File: src/rtl/out_mismatch_monitor_pkg.sv
// Shared types and constants for the output mismatch monitor.
package out_mismatch_monitor_pkg;

  // Run-control states of the monitor.
  typedef enum logic [1:0] {
    IDLE = 2'd0,
    RUN  = 2'd1,
    DONE = 2'd2
  } state_t;

  // Default width of every counter and sample-index timestamp.
  localparam int CNT_W_DEFAULT = 32;

endpackage

File: src/rtl/mismatch_lane.sv
// One compared output bit: mismatch detect, saturating error count and
// first-mismatch sample index.
module mismatch_lane
  import out_mismatch_monitor_pkg::*;
#(
  parameter int CNT_W = CNT_W_DEFAULT
) (
  input  logic             clk,
  input  logic             reset,
  input  logic             clear,
  input  logic             sample_en,
  input  logic             ref_bit,
  input  logic             dut_bit,
  input  logic [CNT_W-1:0] sample_idx,
  input  logic             idx_sat,
  output logic             mismatch,
  output logic [CNT_W-1:0] err_cnt,
  output logic [CNT_W-1:0] first_idx
);

  localparam logic [CNT_W-1:0] ALL_ONES = '1;

  assign mismatch = ref_bit ^ dut_bit;

  // Count mismatching samples and remember the index of the first one; once
  // the shared sample index has saturated it no longer names a real sample.
  always_ff @(posedge clk or posedge reset) begin
    if (reset) begin
      err_cnt   <= '0;
      first_idx <= ALL_ONES;
    end else if (clear) begin
      err_cnt   <= '0;
      first_idx <= ALL_ONES;
    end else if (sample_en && mismatch) begin
      if (err_cnt != ALL_ONES) begin
        err_cnt <= err_cnt + CNT_W'(1);
      end
      if ((first_idx == ALL_ONES) && !idx_sat) begin
        first_idx <= sample_idx;
      end
    end
  end

endmodule

File: src/rtl/out_mismatch_monitor.sv
// Compares golden and DUT output vectors over a start/stop delimited run and
// reports sample/error counts, first-error index and per-lane statistics.
module out_mismatch_monitor
  import out_mismatch_monitor_pkg::*;
#(
  parameter int N_OUT = 2,
  parameter int CNT_W = CNT_W_DEFAULT
) (
  input  logic                   clk,
  input  logic                   reset,
  input  logic                   start,
  input  logic                   stop,
  input  logic                   sample_valid,
  input  logic [N_OUT-1:0]       ref_vec,
  input  logic [N_OUT-1:0]       dut_vec,
  output logic                   busy,
  output logic                   done,
  output logic                   pass,
  output logic [CNT_W-1:0]       samples,
  output logic [CNT_W-1:0]       errors,
  output logic [CNT_W-1:0]       first_err,
  output logic [N_OUT*CNT_W-1:0] lane_errors,
  output logic [N_OUT*CNT_W-1:0] lane_first
);

  localparam logic [CNT_W-1:0] ALL_ONES = '1;

  state_t            state;
  state_t            state_next;
  logic              enter_run;
  logic              sample_en;
  logic              samples_sat;
  logic              any_mismatch;
  logic [N_OUT-1:0]  lane_mismatch;
  logic [CNT_W-1:0]  errors_next;

  // Next-state decode; start is only honoured outside RUN, so start+stop in
  // RUN ends the run while start+stop elsewhere begins one.
  always_comb begin
    state_next = state;
    case (state)
      IDLE:    if (start) state_next = RUN;
      RUN:     if (stop)  state_next = DONE;
      DONE:    if (start) state_next = RUN;
      default: state_next = IDLE;
    endcase
  end

  assign enter_run    = (state != RUN) && (state_next == RUN);
  assign sample_en    = (state == RUN) && sample_valid;
  assign samples_sat  = (samples == ALL_ONES);
  assign any_mismatch = |lane_mismatch;

  // Error count after this edge; pass in DONE needs it for the stop-cycle sample.
  always_comb begin
    errors_next = errors;
    if (enter_run) begin
      errors_next = '0;
    end else if (sample_en && any_mismatch && (errors != ALL_ONES)) begin
      errors_next = errors + CNT_W'(1);
    end
  end

  // State register with registered status flags derived from the next state.
  always_ff @(posedge clk or posedge reset) begin
    if (reset) begin
      state <= IDLE;
      busy  <= 1'b0;
      done  <= 1'b0;
      pass  <= 1'b0;
    end else begin
      state <= state_next;
      busy  <= (state_next == RUN);
      done  <= (state_next == DONE);
      pass  <= (state_next == DONE) && (errors_next == '0);
    end
  end

  // Whole-vector statistics: sample count, error count and first error index.
  always_ff @(posedge clk or posedge reset) begin
    if (reset) begin
      samples   <= '0;
      errors    <= '0;
      first_err <= ALL_ONES;
    end else begin
      errors <= errors_next;
      if (enter_run) begin
        samples   <= '0;
        first_err <= ALL_ONES;
      end else if (sample_en) begin
        if (!samples_sat) begin
          samples <= samples + CNT_W'(1);
        end
        if (any_mismatch && (first_err == ALL_ONES) && !samples_sat) begin
          first_err <= samples;
        end
      end
    end
  end

  for (genvar i = 0; i < N_OUT; i++) begin : g_lane
    mismatch_lane #(
      .CNT_W(CNT_W)
    ) u_lane (
      .clk       (clk),
      .reset     (reset),
      .clear     (enter_run),
      .sample_en (sample_en),
      .ref_bit   (ref_vec[i]),
      .dut_bit   (dut_vec[i]),
      .sample_idx(samples),
      .idx_sat   (samples_sat),
      .mismatch  (lane_mismatch[i]),
      .err_cnt   (lane_errors[i*CNT_W +: CNT_W]),
      .first_idx (lane_first[i*CNT_W +: CNT_W])
    );
  end

endmodule
File: config.mk
export PLATFORM = ihp-sg13g2
export DESIGN_NAME = out_mismatch_monitor
export DESIGN_NICKNAME = d
export VERILOG_FILES = /design/src/rtl/out_mismatch_monitor_pkg.sv /design/src/rtl/mismatch_lane.sv /design/src/rtl/out_mismatch_monitor.sv
export SDC_FILE = /design/constraint.sdc
export NUM_CORES = 1
export LEC_CHECK = 0
export ABC_AREA = 1
export BUFFER_PORTS_ARGS = -buffer_cell sg13g2_buf_2
export CAP_MARGIN = 20
export CELL_PAD_IN_SITES_DETAIL_PLACEMENT = 1
export CELL_PAD_IN_SITES_GLOBAL_PLACEMENT = 2
export CORE_AREA = 25 25 261 264
export CTS_BUF_LIST = sg13g2_buf_16
export DETAILED_ROUTE_END_ITERATION = 8
export DIE_AREA = 0 0 286 289
export GPL_TIMING_DRIVEN = 0
export HOLD_SLACK_MARGIN = 0.08
export MAX_ROUTING_LAYER = Metal4
export PLACE_DENSITY_LB_ADDON = 0.1
export SYNTH_ARGS = -nofsm -noshare
export SYNTH_HDL_FRONTEND = slang
export SYNTH_SLANG_ARGS = --single-unit
export TNS_END_PERCENT = 5
File: constraint.sdc
create_clock -name clk -period 8.6 [get_ports clk]
set_input_delay 0.86 -clock clk [delete_from_list [all_inputs] [get_ports clk]]
set_output_delay 0.86 -clock clk [all_outputs]
set_load 0.03 [all_outputs]
==> results of run 1 <==
sequential cells by signal, indices dropped and copies added (netlist names):
| register | flops |
|---|---|
| g_lane.u_lane.err_cnt | 64 |
| g_lane.u_lane.first_idx | 64 |
| errors | 32 |
| first_err | 32 |
| samples | 32 |
| done | 1 |
| pass | 1 |
| state | 1 |
worst max-delay path, delay by kind of cell (launching register included):
family,cells,cell delay [ns]
AND/OR/NAND/NOR,17,3.35
flip-flops,1,0.26
buffers and inverters,4,0.48
Yosys cell counts:
cell      instances  area, µm²
nand3_1         105      952.6
dfrbpq_1        227      11120
buf_4            21      304.8
nor4_1           25      272.2
nor2_2            1      10.89
nor3_2            7      114.3
nor2b_2           2      25.40
inv_2             1      7.258
nand2b_1          5      45.36
buf_2             8      72.58
buf_8             2      47.17
nand4_1          41      446.3
nand3b_1         10      127.0
nand2_2           4      43.55
nor2b_1          13      117.9
o21ai_1          99      898.1
inv_8             1      18.14
a22oi_1           1      10.85
xnor2_1          17      246.8
buf_1            28      203.2
nand2_1         283       2054
nor2_1          181       1314
and3_1            2      25.40
xor2_1            3      43.55
a221oi_1          3      43.55
nor3_1           80      725.8
inv_1           227       1236
and2_1            8      72.58
a21oi_1          27      244.9
final timing paths:
check,from,to
min in group asynchronous,reset,samples[14]
worst max register to register,samples[0],samples[7]
worst min register to register,first_err[9],first_err[9]
worst min-delay path,first_err[9],first_err[9]
worst max-delay path,samples[0],samples[7]
max in group asynchronous,reset,first_err[3]
routing by layer:
layer	vias up	GRT usage
Metal1	5513	-
Metal2	5043	0.2255
Metal3	98	0.1577
Metal4	0	0.0004600
Metal5	-	-
cell families (layout without fill, tap and decap cells):
| kind of cell | after synthesis | after routing | synth area share |
|---|---|---|---|
| compound gates | 130 | 130 | 0.05745 |
| simple gates | 767 | 767 | 0.3045 |
| xor+xnor | 20 | 20 | 0.01393 |
| buf+inv | 288 | 661 | 0.09062 |
| flops | 227 | 227 | 0.5335 |
metrics by stage:
| stage | hold slack (ns) | total power (µW) | cell area (µm²) | instances | setup slack, ns |
|---|---|---|---|---|---|
| 6_report | 0.2891 | 3519 | 25580 | 1805 | 4.419 |
| 5_1_grt | 0.3100 | 3658 | 25580 | 1805 | 3.884 |
| 4_1_cts | 0.2947 | 3549 | 25580 | 1805 | 4.448 |
| 3_5_place_dp | 0.2874 | 2492 | 23670 | 1763 | 4.474 |
| 3_3_place_gp | 0.2830 | 2481 | 22980 | 1667 | 1.767 |
| 2_1_floorplan | 0.2695 | 2172 | 20840 | 1432 | 3.691 |
final cells by class:
cell class / instances / area, µm² / area share
Buffer: 59 / 627.8 / 0.02454
Inverter: 229 / 1261 / 0.04930
Timing Repair Buffer: 331 / 2829 / 0.1106
Multi-Input combinational cell: 917 / 7835 / 0.3063
Sequential cell: 227 / 11120 / 0.4348
Clock buffer: 42 / 1905 / 0.07448
power groups by stage:
stage / sequential (µW) / clock, µW / combinational (µW)
floorplan: 1760 / 0 / 408
global placement: 1760 / 0 / 725
detailed placement: 1730 / 0 / 758
finish: 1720 / 1060 / 741
global route: 1730 / 1100 / 820
CTS: 1720 / 1070 / 761
==> run_results.csv, run 1 <==
group,metric,value,unit
status,outcome,"finished clean",
clock_network,htree_levels,3,
floorplan,dieWidth,286,µm
route,wl_per_cell,33.45,µm
route,antenna_left,0,
synth,ys_types,29,
sta,finalClockSkew,0.004702,ns
synth,ys_seq_elements,227,
setup_path,slowest_stage,"nand4_1",
synth,synth_area,20840,µm²
clock_network,clockBufferDepth,3,
global_route,antenna_found_initial,0,
sta,tightestPinTransition,0.4961,ns
route,dr_total_vias,10650,
pwr,power_frac_comb,0.211,
min_path,min_path_cells,2,
sta,setup_violations,0,
clock_network,cts.sinks,227,
floorplan,ios,236,
floorplan,coreArea,55120,µm²
setup_path,worstPathArrival,4.32,ns
sta,setup_tns,0,ns
synth,ys_seq_area_frac,0.5335,
synth,avgSynthCellArea,14.56,µm²
placed_design,dp.final_hpwl,49.12,mm
setup_path,endpoint_kind,"flop",
cells_and_area,area_growth,22.71,%
sta,slew_violations,0,
global_route,overflow,0,
sta,max_freq,0.2391,GHz
setup_path,crit_fanout,8,
global_route,first_global_vias,11710,
setup_path,critPathLaunchType,"flop",
clock_network,cts_buffers,38,
clock_network,ctsHoldBuffers,0,
synth,postSynthCellCount,1432,
setup_path,crit_type,"reg2reg",
sta,finalHoldViolations,0,
floorplan,die-area,82650,µm²
global_route,grt_pass1_wl,89.06,mm
floorplan,start_util,0.3781,
pwr,seqPwrFrac,0.489,
route,viasPerCell,5.902,
route,wirelength,60.37,mm
clock_network,ctsResizeCount,0,
route,top_layer_used,"Metal4",
route,drt_iter0_drc,478,
min_path,hp-class,"reg2reg",
setup_path,crit_top_cell,"nand4_1",
sta,drv_fanout,0,
pwr,power_density,137.6,nW/µm²
pwr,clkPwrFrac,0.300,
route,drc,0,
sta,fin_crit_sh,0.4862,
route,wl_metal4,758,µm
clock_network,clk_latency,0.26,ns
pwr,peakVddDrop,2.972,mV
floorplan,num_rows,62,
sta,rsz0062_at_grt,"no",
setup_path,reg2reg_depth,21,
pwr,switching_share,0.2606,
setup_path,critPathMaxStageDelay,0.31,ns
clock_network,cts.clk_slew.worst_paths,0.02,ns
route,wl_metal2,31.47,mm
global_route,grtUsageTotal,0.1301,
pwr,p_switching,917.0,µW
job,cap_viol_max_count,0,
setup_path,ff2ff_setup_slack,4.42,ns
clock_network,postCtsSetupRepairBufs,0,
clock_network,root_buffer,"buf_16",
pwr,p_leak,1.811,µW
cells_and_area,nets,1812,
sta,relSlewSlack,0.8022,
global_route,grt_max_degree,9,
route,drt-pass1-iter-count,5,
placed_design,io_buffers,235,
setup_path,critPathRequiredTime,8.74,ns
pwr,cellInternalPower,2601,µW
sta,period_needed,4.182,ns
setup_path,crit_path_cell_trace,"nand3_1 > nor2b_2 > nand4_1 > nor3_2 > nand4_1 > nor3_2 > nand4_1 > nor3_2 > nand4_1 > nor3_2 > nand4_1 > nor2b_2 > nand4_1 > nand2_2 > buf_8 > inv_8 > nor2_2 > buf_8 > buf_1 > nand2_1 > nand2_1",
clock_network,cts_tree,"done",
cells_and_area,fin_util,0.4640,
cells_and_area,drive_above_1_share,0.1795,
placed_design,place_congestion,0.6673,
floorplan,num_tap_cells,0,
cells_and_area,diodes,0,
cells_and_area,fill_cells,3915,
cells_and_area,mostFrequentLayoutCells,"nand2_1 (283), buf_2 (243), inv_1 (227), dfrbpq_1 (227), nor2_1 (181)",
synth,synth_nets,1441,
route,dr_wl_metal3,28.14,mm
synth,ys_warn_count,1,
floorplan,die_y,289,µm
cells_and_area,layout_commonest_cell,"nand2_1",
Note: power is estimated with default switching activity, not from simulation.
==> inputs of run 2 (changes only) <==
Settings changed: ABC_AREA 1 to 0, CORE_AREA 25 25 261 264 to 25 25 272 275, DIE_AREA 0 0 286 289 to 0 0 297 300.
Clock period 8.6 ns to 3.5 ns, I/O delays scaled along.
==> run 2 against run 1 <==
Net effect: sequential power increased by 150%; synthesized cell count decreased by 17%; die area increased by 7.8%; setup slack got worse by 3.3 ns; via count decreased by 14%; combinational power increased by 100%; total power increased by 140%; first-iteration DRC count decreased by 20%; clock skew increased by 0.0013 ns.
==> run_results.csv, run 2 <==
group,metric,value,unit
placed_design,dp.final_hpwl,45.66,mm
synth,synth_nets,1191,
setup_path,critPathLaunchType,"flop",
route,viasPerCell,5.936,
floorplan,start_util,0.3277,
sta,setup_violations,0,
clock_network,postCtsSetupRepairBufs,0,
route,antenna_left,0,
route,drt_iter0_drc,381,
sta,relSlewSlack,0.8004,
global_route,first_global_vias,10160,
synth,postSynthCellCount,1182,
synth,yosys-top-cells-count,"dfrbpq_1 (227), nor2_1 (200), inv_1 (145)",
global_route,grtUsageTotal,0.1141,
global_route,antenna_found_initial,0,
placed_design,place_congestion,0.6776,
route,wirelength,56.37,mm
min_path,hp-start,"g_lane[1].u_lane.first_idx[30]",
status,outcome,"finished clean",
cells_and_area,diodes,0,
global_route,grt_max_degree,9,
floorplan,die_y,300,µm
min_path,min_path_cells,2,
cells_and_area,nets,1545,
synth,synthTopCellsByArea,"dfrbpq_1 (56%), nor2_1 (7.3%), a21oi_1 (5.2%)",
setup_path,worstPathArrival,2.55,ns
floorplan,num_rows,65,
sta,drv_fanout,0,
cells_and_area,layout_commonest_cell,"buf_2",
sta,fin_crit_sh,0.6908,
clock_network,cts.clk_slew.worst_paths,0.02,ns
job,cap_viol_max_count,0,
sta,finalHoldViolations,0,
pwr,switching_share,0.2480,
floorplan,die-area,89100,µm²
synth,synth.most_common_cell,"dfrbpq_1",
pwr,cellInternalPower,6256,µW
synth,ys_types,32,
floorplan,num_tap_cells,0,
pwr,seqPwrFrac,0.507,
clock_network,clockBufferDepth,3,
synth,dominantRegCellSynth,"dfrbpq_1",
cells_and_area,finish.instance_area,24440,µm²
sta,finalClockSkew,0.005984,ns
sta,rsz0062_at_grt,"no",
sta,slew_violations,0,
min_path,hp-class,"reg2reg",
pwr,p_leak,2.258,µW
clock_network,ctsResizeCount,0,
setup_path,crit_fanout,8,
pwr,power.total,8322,µW
pwr,p_switching,2064,µW
cells_and_area,area_growth,23.27,%
synth,ys_warn_count,1,
pwr,clkPwrFrac,0.312,
floorplan,ios,236,
min_path,min_to,"g_lane[1].u_lane.first_idx[30]",
synth,yosysTopAreaCell,"dfrbpq_1",
floorplan,coreArea,60500,µm²
global_route,overflow,0,
route,drt-pass1-iter-count,4,
sta,tightestPinTransition,0.5006,ns
clock_network,htree_levels,3,
route,wl_per_cell,36.65,µm
route,drc,0,
clock_network,cts_buffers,38,
route,dr_total_vias,9129,
cells_and_area,mostFrequentLayoutCells,"buf_2 (246), dfrbpq_1 (227), nor2_1 (200)",
synth,ys_seq_area_frac,0.5610,
setup_path,crit_type,"reg2reg",
setup_path,reg2reg_from,"g_lane[1].u_lane.first_idx[9]",
setup_path,crit_path_start,"g_lane[1].u_lane.first_idx[9]",
setup_path,ff2ff_setup_slack,1.08,ns
sta,period_needed,2.418,ns
cells_and_area,drive_above_1_share,0.2003,
setup_path,critPathRequiredTime,3.63,ns
clock_network,ctsHoldBuffers,0,
cells_and_area,reg_top3,"g_lane.u_lane.err_cnt: 64 flops, g_lane.u_lane.first_idx: 64 flops",
setup_path,endpoint_kind,"flop",
pwr,peakVddDrop,4.895,mV
placed_design,dp_slack,0.9192,ns
pwr,power_density,340.6,nW/µm²
synth,ys_seq_elements,227,
sta,whs,0.2949,ns
clock_network,clk_latency,0.26,ns
placed_design,io_buffers,235,
floorplan,dieWidth,297,µm
setup_path,reg2reg_depth,10,
cells_and_area,fill_cells,4175,
synth,avgSynthCellArea,16.77,µm²
placed_design,place_area,22530,µm²
global_route,grt_pass1_wl,82.23,mm
clock_network,cts.sinks,227,
sta,max_freq,0.4136,GHz
synth,yosysTopAreaCellShare,0.5610,
sta,layout_setup_ws,1.082,ns
synth,synth_area,19820,µm²
setup_path,reg2reg_to,"g_lane[1].u_lane.first_idx[0]",
pwr,power_frac_comb,0.182,
clock_network,cts_tree,"done",
cells_and_area,fin_util,0.4039,
clock_network,root_buffer,"buf_16",
-- run 2: cells by family after synthesis --
kind of cell | Yosys count | synth area share
AO/OA/AOI/OAI | 123 | 0.05702
XOR/XNOR | 114 | 0.08347
buffers and inverters | 206 | 0.06700
flip-flops | 227 | 0.5610
multiplexers | 1 | 0.0009152
AND/OR/NAND/NOR | 511 | 0.2306
-- run 2: stage by stage --
step	instances	setup TNS (ns)
global placement	1417	-11.60
CTS	1538	0
finish	1538	0
global route	1538	0
floorplan	1182	0
detailed placement	1496	0
-- run 2: cell type report --
cell class,instances,area (µm²),share of cell area
Inverter,145,791.1,0.03237
Clock buffer,42,1905,0.07796
Timing Repair Buffer,314,2705,0.1107
Multi-Input combinational cell,749,7376,0.3018
Buffer,61,538.9,0.02205
Sequential cell,227,11120,0.4551
-- run 2: metal layers --
layer | wire length, µm | track usage | vias up | part of all wire
Metal5 | 0 | - | - | 0
Metal4 | 465 | 0 | 0 | 0.0082
Metal3 | 26990 | 0.1400 | 46 | 0.48
Metal2 | 28920 | 0.1949 | 4306 | 0.51
Metal1 | - | - | 4777 | -
-- run 2: worst max-delay path, stage by stage, from the launching register on --
cell and delay (ns):
dfrbpq_1 0.19, nor4_1 0.34, nand4_1 0.41, nor3_2 0.17, buf_1 0.27, and2_1 0.15, buf_1 0.15, buf_2 0.16
buf_1 0.25, a21oi_1 0.14, nor2_1 0.06
-- run 2: power by group through the flow --
stage	combinational (µW)	sequential [µW]	clock, µW
2_1_floorplan	875	4200	0
3_3_place_gp	1490	4270	0
3_5_place_dp	1550	4250	0
4_1_cts	1560	4220	2630
5_1_grt	1680	4250	2740
6_report	1510	4220	2590
-- run 2: worst max path at each step --
stage	end	slack, ns	depth (start not counted)
global placement	g_lane[1].u_lane.err_cnt[21]	-0.17	2
CTS	g_lane[1].u_lane.first_idx[0]	1.05	12
global route	g_lane[1].u_lane.first_idx[4]	0.84	12
detailed placement	g_lane[1].u_lane.first_idx[0]	0.92	13
finish	g_lane[1].u_lane.first_idx[0]	1.08	10
floorplan	done	1.0	1
==> inputs of run 3 (changes only) <==
Settings changed: ABC_AREA 0 to 1, CORE_AREA 25 25 272 275 to 25 25 282 285, DIE_AREA 0 0 297 300 to 0 0 307 310.
Clock period 3.5 ns to 2.1 ns, I/O delays scaled along.
==> run 3 against run 2 <==
Net effect: largest cell class unchanged; highest routed layer unchanged; clock-buffer cell count unchanged; the flow now finishes with violations (negative setup slack); core utilization increased by 4.1 points; first-iteration DRC count is 61% higher; register-to-register slack got worse by 2.1 ns.
==> run_results.csv, run 3 (synthesis gave the netlist of run 1 again) <==
group,metric,value,unit
sta,setup_tns,-148.40,ns
route,antenna_left,0,
floorplan,die_y,310,µm
setup_path,reg2reg_depth,26,
status,outcome,"finished, violations left",
global_route,grtUsageTotal,0.1317,
setup_path,crit_path_start,"samples[2]",
min_path,hp-start,"start",
setup_path,critPathLaunchType,"flop",
setup_path,reg2reg_to,"samples[5]",
floorplan,num_tap_cells,0,
cells_and_area,stdcell_count,2051,
setup_path,cp_num_buf_inv,33,
cells_and_area,seq_area,11140,µm²
clock_network,cts_buffers,38,
route,dr_total_vias,11830,
clock_network,clk_latency,0.26,ns
placed_design,dp_slack,-2.060,ns
pwr,p_switching,4036,µW
route,drt_iter0_drc,615,
placed_design,dp.final_hpwl,51.37,mm
sta,max_freq,0.2825,GHz
placed_design,place_congestion,0.6717,
setup_path,crit_fanout,4,
pwr,clkPwrFrac,0.289,
route,wirelength,71.24,mm
floorplan,ios,236,
cells_and_area,nets,2058,
pwr,power_density,518.3,nW/µm²
placed_design,place_area,23660,µm²
global_route,antenna_found_initial,0,
setup_path,critPathRequiredTime,1.89,ns
floorplan,num_rows,68,
global_route,grt_max_degree,9,
cells_and_area,drive_above_1_share,0.2579,
sta,slew_violations,0,
sta,rsz0062_at_grt,"yes",
cells_and_area,finish.instance_area,29290,µm²
placed_design,io_buffers,235,
sta,tightestPinTransition,0.5450,ns
cells_and_area,area_growth,40.50,%
pwr,power_frac_comb,0.248,
floorplan,coreArea,65880,µm²
setup_path,crit_top_cell,"buf_1",
job,cap_viol_max_count,0,
route,drt-pass1-iter-count,5,
route,viasPerCell,5.768,
setup_path,crit_type,"reg2out",
cells_and_area,layout_commonest_cell,"buf_2",
cells_and_area,fill_cells,4661,
floorplan,dieWidth,307,µm
global_route,grt_pass1_wl,102.5,mm
setup_path,worstPathArrival,3.33,ns
clock_network,htree_levels,3,
sta,finalClockSkew,0.008114,ns
setup_path,ff2ff_setup_slack,-1.00,ns
global_route,first_global_vias,12810,
pwr,cellInternalPower,11140,µW
pwr,p_leak,2.290,µW
placed_design,place_inst,1761,
sta,setup_violations,194,
setup_path,path_depth,33,
cells_and_area,mostFrequentLayoutCells,"buf_2 (282), buf_1 (281), nand2_1 (236)",
pwr,switching_share,0.2659,
route,dr_wl_metal3,31.18,mm
cells_and_area,reg_top3,"g_lane.u_lane.err_cnt: 64 flops, g_lane.u_lane.first_idx: 64 flops",
global_route,overflow,0,
pwr,power.total,15180,µW
cells_and_area,multiInputGateArea,8270,µm²
sta,relSlewSlack,0.7826,
route,wl_metal2,37.06,mm
sta,fin_crit_sh,1.685,
clock_network,cts.clk_slew.worst_paths,0.03,ns
clock_network,cts.sinks,227,
pwr,seqPwrFrac,0.464,
cells_and_area,diodes,0,
floorplan,start_util,0.3164,
sta,period_needed,3.539,ns
setup_path,slowest_stage,"dfrbpq_2",
clock_network,cts_tree,"done",
setup_path,critPathMaxStageDelay,0.20,ns
clock_network,clockBufferDepth,3,
pwr,peakVddDrop,11.18,mV
sta,finalHoldViolations,0,
route,wl_metal4,3.001,mm
setup_path,crit_family,"buffers and inverters",
floorplan,die-area,95170,µm²
sta,drv_fanout,0,
clock_network,root_buffer,"buf_16",
setup_path,critPathCapture,"samples[2]",
status,violations,"negative setup slack",
setup_path,endpoint_kind,"primary output",
min_path,hp-class,"in2reg",
route,drc,0,
sta,layout_setup_ws,-1.439,ns
setup_path,reg2reg_from,"samples[2]",
route,wl_per_cell,34.74,µm
[run 3: cell count changes in the layout (fill, tap and decap cells not counted), moves of 32 or more]
cell and delta:
nand3_1 +32, nor2_1 -41, nor3_1 +39, a21oi_1 -91
buf_2 +36, buf_8 +32, o21ai_1 +93, buf_1 +160
xor2_1 -46, nand2_2 +51, inv_1 +74, nand2_1 +182
xnor2_1 -48
[run 3: final cells by class]
class	count	share of cell area
clock buffer	42	0.06505
inverter	229	0.04411
sequential	227	0.3805
buffer	58	0.03339
timing repair buffer	578	0.1946
multi-input combinational	917	0.2824
[run 3: layer usage]
layer / global-route usage / vias up / share of wire
Metal5: - / - / 0
Metal3: 0.1509 / 252 / 0.44
Metal4: 0.01143 / 0 / 0.042
Metal2: 0.2283 / 5552 / 0.52
Metal1: - / 6026 / -
[run 3: power by group through the flow]
| stage | clock network, µW | registers (µW) | logic [µW] |
|---|---|---|---|
| after detailed placement | 0 | 7100 | 3180 |
| after global routing | 4580 | 7090 | 4100 |
| after global placement | 0 | 7110 | 3050 |
| final | 4380 | 7040 | 3760 |
| after floorplan | 0 | 7170 | 1670 |
| after CTS | 4400 | 7040 | 3620 |
[run 3: worst min-delay path by stage]
| stage | endpoint | slack (ns) | cells past startpoint |
|---|---|---|---|
| 2_1_floorplan | first_err[10] | 0.27 | 2 |
| 3_3_place_gp | first_err[15] | 0.28 | 2 |
| 3_5_place_dp | first_err[12] | 0.29 | 2 |
| 4_1_cts | g_lane[0].u_lane.err_cnt[15] | 0.11 | 2 |
| 5_1_grt | g_lane[0].u_lane.err_cnt[15] | 0.13 | 2 |
| 6_report | g_lane[0].u_lane.err_cnt[15] | 0.15 | 2 |
[run 3: metrics by stage]
step	hold slack, ns	utilization
final	0.1534	0.4445
after floorplan	0.2695	-
after global placement	0.2846	0.3488
after global routing	0.1290	0.4445
after CTS	0.1118	0.4320
after detailed placement	0.2860	0.3592
[run 3: what timing repair did]
action,4_1_cts,5_1_grt
endpoints found under the setup margin,216,206
setup buffers,279,63
resized for setup,182,129
pin swaps,63,57
hold endpoints to repair,1,0
hold buffers,1,0
cloned,0,0
